===== src/rtl/serial_mag_compare_ctrl.sv =====
// Serial magnitude comparator: walks two WIDTH-bit operands MSB-first, one 2-bit
// digit per clock, and reports gt/eq/lt on c0/c1/c2 with a one-cycle done pulse.
module serial_mag_compare_ctrl #(
  parameter int WIDTH      = 8,
  parameter bit EARLY_EXIT = 1'b1
) (
  input  logic                                                  clk,
  input  logic                                                  rst_n,
  input  logic                                                  start,
  input  logic [WIDTH-1:0]                                      a,
  input  logic [WIDTH-1:0]                                      b,
  output logic                                                  busy,
  output logic                                                  done,
  output logic                                                  c0,
  output logic                                                  c1,
  output logic                                                  c2,
  output logic [(((WIDTH/2) > 1) ? $clog2(WIDTH/2) : 1)-1:0]    digit
);

  localparam int DIGITS = WIDTH / 2;
  localparam int DW     = (DIGITS > 1) ? $clog2(DIGITS) : 1;

  generate
    if (WIDTH < 2 || (WIDTH % 2) != 0) begin : g_bad_width
      $error("serial_mag_compare_ctrl: WIDTH must be even and >= 2");
    end
  endgenerate

  typedef enum logic [1:0] {IDLE, COMPARE, DONE} state_t;

  state_t           state, state_next;
  logic [WIDTH-1:0] sh_a, sh_b;
  logic             found, found_gt;
  logic [1:0]       cur_a, cur_b;
  logic             diff, last, go_done, res_found, res_gt;

  assign cur_a = sh_a[2*digit +: 2];
  assign cur_b = sh_b[2*digit +: 2];
  assign busy  = (state == COMPARE);
  assign done  = (state == DONE);

  // The first differing digit decides the result; later digits are only
  // scanned (and ignored) when EARLY_EXIT is off.
  always_comb begin
    diff       = (cur_a != cur_b);
    last       = (digit == '0);
    res_found  = found | diff;
    res_gt     = found ? found_gt : (cur_a > cur_b);
    go_done    = last || (EARLY_EXIT && diff);
    state_next = state;
    case (state)
      IDLE:    if (start) state_next = COMPARE;
      COMPARE: if (go_done) state_next = DONE;
      DONE:    state_next = IDLE;
      default: state_next = IDLE;
    endcase
  end

  always_ff @(posedge clk or negedge rst_n) begin
    if (!rst_n) state <= IDLE;
    else        state <= state_next;
  end

  always_ff @(posedge clk or negedge rst_n) begin
    if (!rst_n) begin
      sh_a     <= '0;
      sh_b     <= '0;
      digit    <= '0;
      found    <= 1'b0;
      found_gt <= 1'b0;
      c0       <= 1'b0;
      c1       <= 1'b0;
      c2       <= 1'b0;
    end else begin
      case (state)
        IDLE: begin
          if (start) begin
            sh_a     <= a;
            sh_b     <= b;
            digit    <= DW'(DIGITS - 1);
            found    <= 1'b0;
            found_gt <= 1'b0;
            c0       <= 1'b0;
            c1       <= 1'b0;
            c2       <= 1'b0;
          end
        end
        COMPARE: begin
          if (diff && !found) begin
            found    <= 1'b1;
            found_gt <= (cur_a > cur_b);
          end
          if (go_done) begin
            c0 <= res_found & res_gt;
            c1 <= ~res_found;
            c2 <= res_found & ~res_gt;
          end else begin
            digit <= digit - 1'b1;
          end
        end
        default: ;
      endcase
    end
  end

endmodule


===== config.mk =====
export PLATFORM = asap7
export DESIGN_NAME = serial_mag_compare_ctrl
export DESIGN_NICKNAME = d
export VERILOG_FILES = /design/src/rtl/serial_mag_compare_ctrl.sv
export SDC_FILE = /design/constraint.sdc
export NUM_CORES = 1
export LEC_CHECK = 0
export ABC_AREA = 1
export BUFFER_PORTS_ARGS = -buffer_cell BUFx2_ASAP7_75t_R
export CORE_MARGIN = 1.2
export CORE_UTILIZATION = 57
export CORNER = BC
export DETAILED_ROUTE_END_ITERATION = 16
export PLACE_DENSITY_LB_ADDON = 0.2
export REMOVE_ABC_BUFFERS = 1
export SYNTH_ARGS = -nofsm -noshare
export SYNTH_HDL_FRONTEND = slang
export SYNTH_SLANG_ARGS = --single-unit

===== constraint.sdc =====
# times in ps, capacitances in fF
create_clock -name clk -period 310 [get_ports clk]
set_clock_uncertainty 20 [all_clocks]
set_input_delay 62 -clock clk [delete_from_list [all_inputs] [get_ports clk]]
set_output_delay 62 -clock clk [all_outputs]
set_load 5 [all_outputs]

==> qor.csv, run 1 <==
stage,metric,value,unit
status,status,finished clean,
global_route,grt_usage,6.09,%
synthesis,yosysWarnings,1,
critical_path,r2r_cells,8,
routing,drtPass1Iterations,2,
sta,slew_headroom,68.9,%
sta,worst_pin_slew,99.5,ps
critical_path,timing.rr.end,c0$_DFFE_PN0P_,
global_route,grt_max_degree,26,
clock_tree,cts_root_buffer,BUFx2,
critical_path,worstPathMaxFanout,11,
placement,port-buffer-count,25,
run,maxCapViolCount,0,
final_layout,fill_cells,226,
sta,fmax,3570,MHz
global_route,grt_pass1_wl,630,µm
sta,post-route-period-util,90.4,%
clock_tree,clock_path_buffers,2,
critical_path,r2r_setup_slack,51,ps
critical_path,cp.required,228,ps
clock_tree,cts_resized,0,
sta,rsz0062_at_grt,false,
clock_tree,numClockSinks,25,
synthesis,ys_seq_elements,25,
sta,period_needed,280,ps
routing,dr.first_iter.drc_count,17,
critical_path,r2r-start,digit[1]$_DFFE_PN0P_,
routing,wirelength,360,µm
placement,place_congestion,0.486,
synthesis,yosys.area.top_type_share,39.5,%
floorplanning,start_util,60.1,%
sta,report.final.hold_viol_count,0,
sta,timing.setup.tns,0,ps
final_layout,synthToLayoutAreaGrowth,16.0,%
routing,drc,0,
clock_tree,insertion_delay,37,ps
critical_path,start_kind,register,
sta,finalSetupViolCount,0,
floorplanning,die_h,8.89,µm
synthesis,synthCells,175,
final_layout,fin_nets,242,
routing,viasPerCell,5.61,
floorplanning,core,39.9,µm²
sta,maxSlewViolCount,0,
critical_path,critical_path_class,reg2out,
synthesis,synth_cell_types,23,
hold_path,hp-class,in2async,
final_layout,n_antenna_cell,0,
synthesis,synthesis.area,24.0,µm²
clock_tree,hold_buffers,0,
global_route,grt_pass1_vias,1497,
critical_path,worstPathArrival,198,ps
routing,post_drt_wl_per_cell,1.34,µm
floorplanning,pin_count,26,
critical_path,endpoint_kind,primary output,
floorplanning,fp-row-count,23,
synthesis,seq_area_frac_synth,39.5,%
routing,ant_nets,0,
clock_tree,cts_made_buffers,3,
placement,dp_hpwl,293,µm
synthesis,avgSynthCellArea,0.137,µm²
clock_tree,htreeDepth,1,
critical_path,critPathLaunch,digit[1]$_DFFE_PN0P_,
global_route,overflow,0,
synthesis,synth.area.top_cells,"DFFASRHQNx1 (40%), NOR2x1 (11%), NAND2x1 (9.1%)",
routing,dr_total_vias,1504,
floorplanning,die_w,8.89,µm
clock_tree,cts_tree,built,
clock_tree,post_cts.repair.setup_buffers,0,
final_layout,drive_above_1_share,21.2,%
clock_tree,clk_pin_slew,32,ps
floorplanning,dieArea,79.0,µm²
synthesis,post-synth-top-area-cell,DFFASRHQNx1,
[how the worst max path moves through the flow]
stage               slack, ps              to  cells after the start
floorplan                  33  c1$_DFFE_PN0P_                      9
global placement           64  c2$_DFFE_PN0P_                      8
detailed placement         58  c1$_DFFE_PN0P_                      8
CTS                        29        digit[1]                      2
global route               21        digit[1]                      2
finish                     30        digit[1]                      2
[cell usage after synthesis (all sizes together)]
| cell type | count |
|---|---|
| NOR2 | 33 |
| NAND2 | 31 |
| DFFASRHQN | 25 |
| INV | 21 |
| AO21 | 18 |
| OAI21 | 12 |
| AOI21 | 10 |
| BUF | 8 |
| AND3 | 3 |
| NAND3 | 3 |
| AND2 | 2 |
| NOR3 | 2 |
| XNOR2 | 2 |
| XOR2 | 2 |
| OAI22 | 1 |
| OR2 | 1 |
| TIEHI | 1 |
[layout make-up]
type                       instances  area [µm²]  area share [%]
tie                               25        1.09            3.93
clock buffer                       4       0.452            1.62
tap                               46        1.34            4.82
sequential                        25        9.48            34.1
timing repair buffer              27        2.06            7.39
multi-input combinational        120        12.4            44.6
inverter                          21       0.991            3.56
[cell families after synthesis]
kind of cell              Yosys count  synth area share (%)
AOI/OAI and AO/OA                  41                  17.9
xor gates and xnor gates            4                  2.80
buffers and inverters              29                  8.57
DFF                                25                  39.5
other                               1                 0.182
and+or+nand+nor                    75                  31.1
[through the flow]
step / hold slack, ps / util, % / area [µm²] / cells / setup slack [ps]
floorplan: 15.8 / - / 24.0 / 191 / 33.2
global placement: 16.8 / 68.6 / 27.4 / 264 / 63.8
detailed placement: 17.3 / 68.6 / 27.4 / 264 / 58.0
CTS: 12.1 / 69.7 / 27.8 / 268 / 29.1
global route: 10.6 / 69.7 / 27.8 / 268 / 21.3
finish: 11.2 / 69.7 / 27.8 / 268 / 29.6
[placed cells by master, fill, tap and decap left out]
| cell type | count |
|---|---|
| NOR2x1 | 30 |
| BUFx2 | 28 |
| NAND2x1 | 25 |
| DFFASRHQNx1 | 25 |
| TIEHIx1 | 25 |
| INVx1 | 19 |
| AO21x1 | 18 |
| OAI21x1 | 12 |
| AOI21x1 | 10 |
| NAND2x2 | 6 |
| AND3x1 | 3 |
| NOR2x2 | 3 |
| NAND3x1 | 3 |
| AND2x2 | 2 |
| XNOR2x1 | 2 |
| NOR3x1 | 2 |
| XOR2x2 | 2 |
| INVx5 | 1 |
| INVx2 | 1 |
| OR2x2 | 1 |
| OAI22x1 | 1 |
| BUFx12 | 1 |
| BUFx6f | 1 |
| BUFx3 | 1 |
[state kept, by name, indices dropped and copies added, names as in the netlist]
signal,cells
c0,1
c1,1
c2,1
digit,2
found,1
found_gt,1
sh_a,8
sh_b,8
state,2
[per-layer routing]
metal	up-vias	part of all wire, %	global-route usage, %	routed length (µm)
M2	820	37	12.3	133
M3	57	51	13.0	183
M6	0	0	0	0
M4	16	6.7	2.00	24
M7	-	0	0	0
M5	0	5.3	2.41	19
M1	611	-	-	-
[worst max-delay path, cell delays in order, from the launching register on]
cell and delay (ps):
DFFASRHQNx1 84, INVx1 45, BUFx2 29
Power of run 1 is not shown: default switching activity piles up to over one toggle a cycle in this logic, so the estimate is an artifact.
==> inputs of run 2 (changes only) <==
==> constraint.sdc (replaced) <==
# times in ps, capacitances in fF
create_clock -name clk -period 260 [get_ports clk]
set_clock_uncertainty 20 [all_clocks]
set_input_delay 52 -clock clk [delete_from_list [all_inputs] [get_ports clk]]
set_output_delay 52 -clock clk [all_outputs]
set_load 5 [all_outputs]
==> qor.csv, run 2 (synthesis gave the netlist of run 1 again) <==
stage,metric,value,unit
status,status,finished clean,
floorplanning,fp-row-count,23,
final_layout,layout_commonest_cell,NOR2x1,
floorplanning,start_util,60.1,%
global_route,use_m2,12.6,%
routing,ant_nets,0,
clock_tree,clock_path_buffers,2,
run,maxCapViolCount,0,
critical_path,slowest_stage,DFFASRHQNx1,
critical_path,worstPathMaxFanout,12,
final_layout,synthToLayoutAreaGrowth,16.2,%
critical_path,path_buf_inv,2,
sta,slew_headroom,74.9,%
critical_path,crit_top_cell,NAND2x1,
critical_path,cpPeakStageDelay,48,ps
critical_path,critical_path_class,reg2reg,
clock_tree,insertion_delay,36,ps
sta,finalSetupViolCount,0,
clock_tree,cts_root_buffer,BUFx2,
sta,post-route-period-util,95.6,%
final_layout,top_regs,"sh_a x8, sh_b x8",
clock_tree,cts_made_buffers,3,
global_route,grt_pass1_vias,1536,
sta,fmax,4020,MHz
floorplanning,pin_count,26,
floorplanning,die_h,8.89,µm
global_route,m3_usage,13.6,%
floorplanning,die_w,8.89,µm
global_route,grt_usage,6.32,%
final_layout,drive_above_1_share,22.2,%
clock_tree,post_cts.repair.setup_buffers,0,
final_layout,fill_cells,235,
routing,wirelength,374,µm
critical_path,cp.required,264,ps
hold_path,hp-class,in2async,
routing,drc,0,
critical_path,endpoint_kind,register,
placement,dp_hpwl,308,µm
global_route,grt_max_degree,26,
critical_path,cp_cell_sequence,"BUFx3, INVx5, NAND2x1, NAND2x1, NAND2x1, XNOR2x1, NAND2x2, OAI21x1, NAND3x1, NAND2x1",
clock_tree,numClockSinks,25,
clock_tree,clk_pin_slew,30,ps
routing,viasPerCell,5.48,
placement,port-buffer-count,25,
clock_tree,cts_resized,0,
floorplanning,core,39.9,µm²
global_route,top_usage_layer,M3,
global_route,use_m4,1.94,%
clock_tree,cts_tree,built,
global_route,overflow,0,
sta,worst_pin_slew,80.2,ps
sta,rsz0062_at_grt,false,
critical_path,crit_family,simple AND/OR/NAND/NOR gates,
sta,report.final.hold_viol_count,0,
final_layout,n_antenna_cell,0,
global_route,grt_pass1_wl,644,µm
routing,drtPass1Iterations,3,
sta,period_needed,249,ps
sta,maxSlewViolCount,0,
final_layout,fin_nets,245,
clock_tree,htreeDepth,1,
final_layout,final_cell_mix,"NOR2x1 (30), BUFx2 (29), NAND2x1 (25), DFFASRHQNx1 (25), TIEHIx1 (25)",
critical_path,start_kind,register,
routing,dr.first_iter.drc_count,17,
floorplanning,dieArea,79.0,µm²
clock_tree,hold_buffers,0,
sta,whs,3.07,ps
critical_path,worstPathArrival,253,ps
routing,dr_total_vias,1485,
placement,place_congestion,0.493,
routing,post_drt_wl_per_cell,1.38,µm
[run 2: layout make-up]
type | count | area (µm²) | share of cell area, %
inverters | 21 | 0.991 | 3.56
clock buffers | 4 | 0.292 | 1.05
well taps | 46 | 1.34 | 4.81
repair buffers | 30 | 2.26 | 8.11
tie cells | 25 | 1.09 | 3.92
multi-input cells | 120 | 12.4 | 44.5
flip-flops and latches | 25 | 9.48 | 34.0
[run 2: path summary, 6_finish.rpt]
check	endpoint	slack [ps]	depth (start not counted)	startpoint
min in group clk	sh_a[4]$_DFFE_PN0P_	4	2	a[4]
hold / removal	state[1]$_DFFE_PN0P_	3	1	rst_n
max in group asynchronous	sh_b[0]$_DFFE_PN0P_	199	1	rst_n
setup / recovery	c2$_DFFE_PN0P_	11	10	digit[0]$_DFFE_PN0P_
setup reg to reg	c2$_DFFE_PN0P_	11	10	digit[0]$_DFFE_PN0P_
hold reg to reg	found_gt$_DFFE_PN0P_	17	1	found_gt$_DFFE_PN0P_
[run 2: per-stage QoR]
| stage | setup WS [ps] | utilization [%] | area [µm²] | cells | setup TNS (ps) |
|---|---|---|---|---|---|
| after floorplan | -16.8 | - | 24.0 | 191 | -89.6 |
| after global placement | 19.7 | 69.1 | 27.6 | 267 | 0 |
| after detailed placement | 17.3 | 69.1 | 27.6 | 267 | 0 |
| after CTS | 11.8 | 69.8 | 27.9 | 271 | 0 |
| after global routing | 3.04 | 69.8 | 27.9 | 271 | 0 |
| final | 11.3 | 69.8 | 27.9 | 271 | 0 |
[run 2: worst register-to-register path: cells and delay by family, from the launching register on]
kind	cells	stage delay, ps
simple gates	6	79
buf+inv	2	42
flops	1	48
compound gates	1	23
xor+xnor	1	25
[run 2: metal layers]
layer	vias up	wire, µm
M2	797	131
M7	-	0
M6	0	0
M1	616	-
M3	56	197
M5	0	19
M4	16	26
Power of run 2 is left out for the same reason.
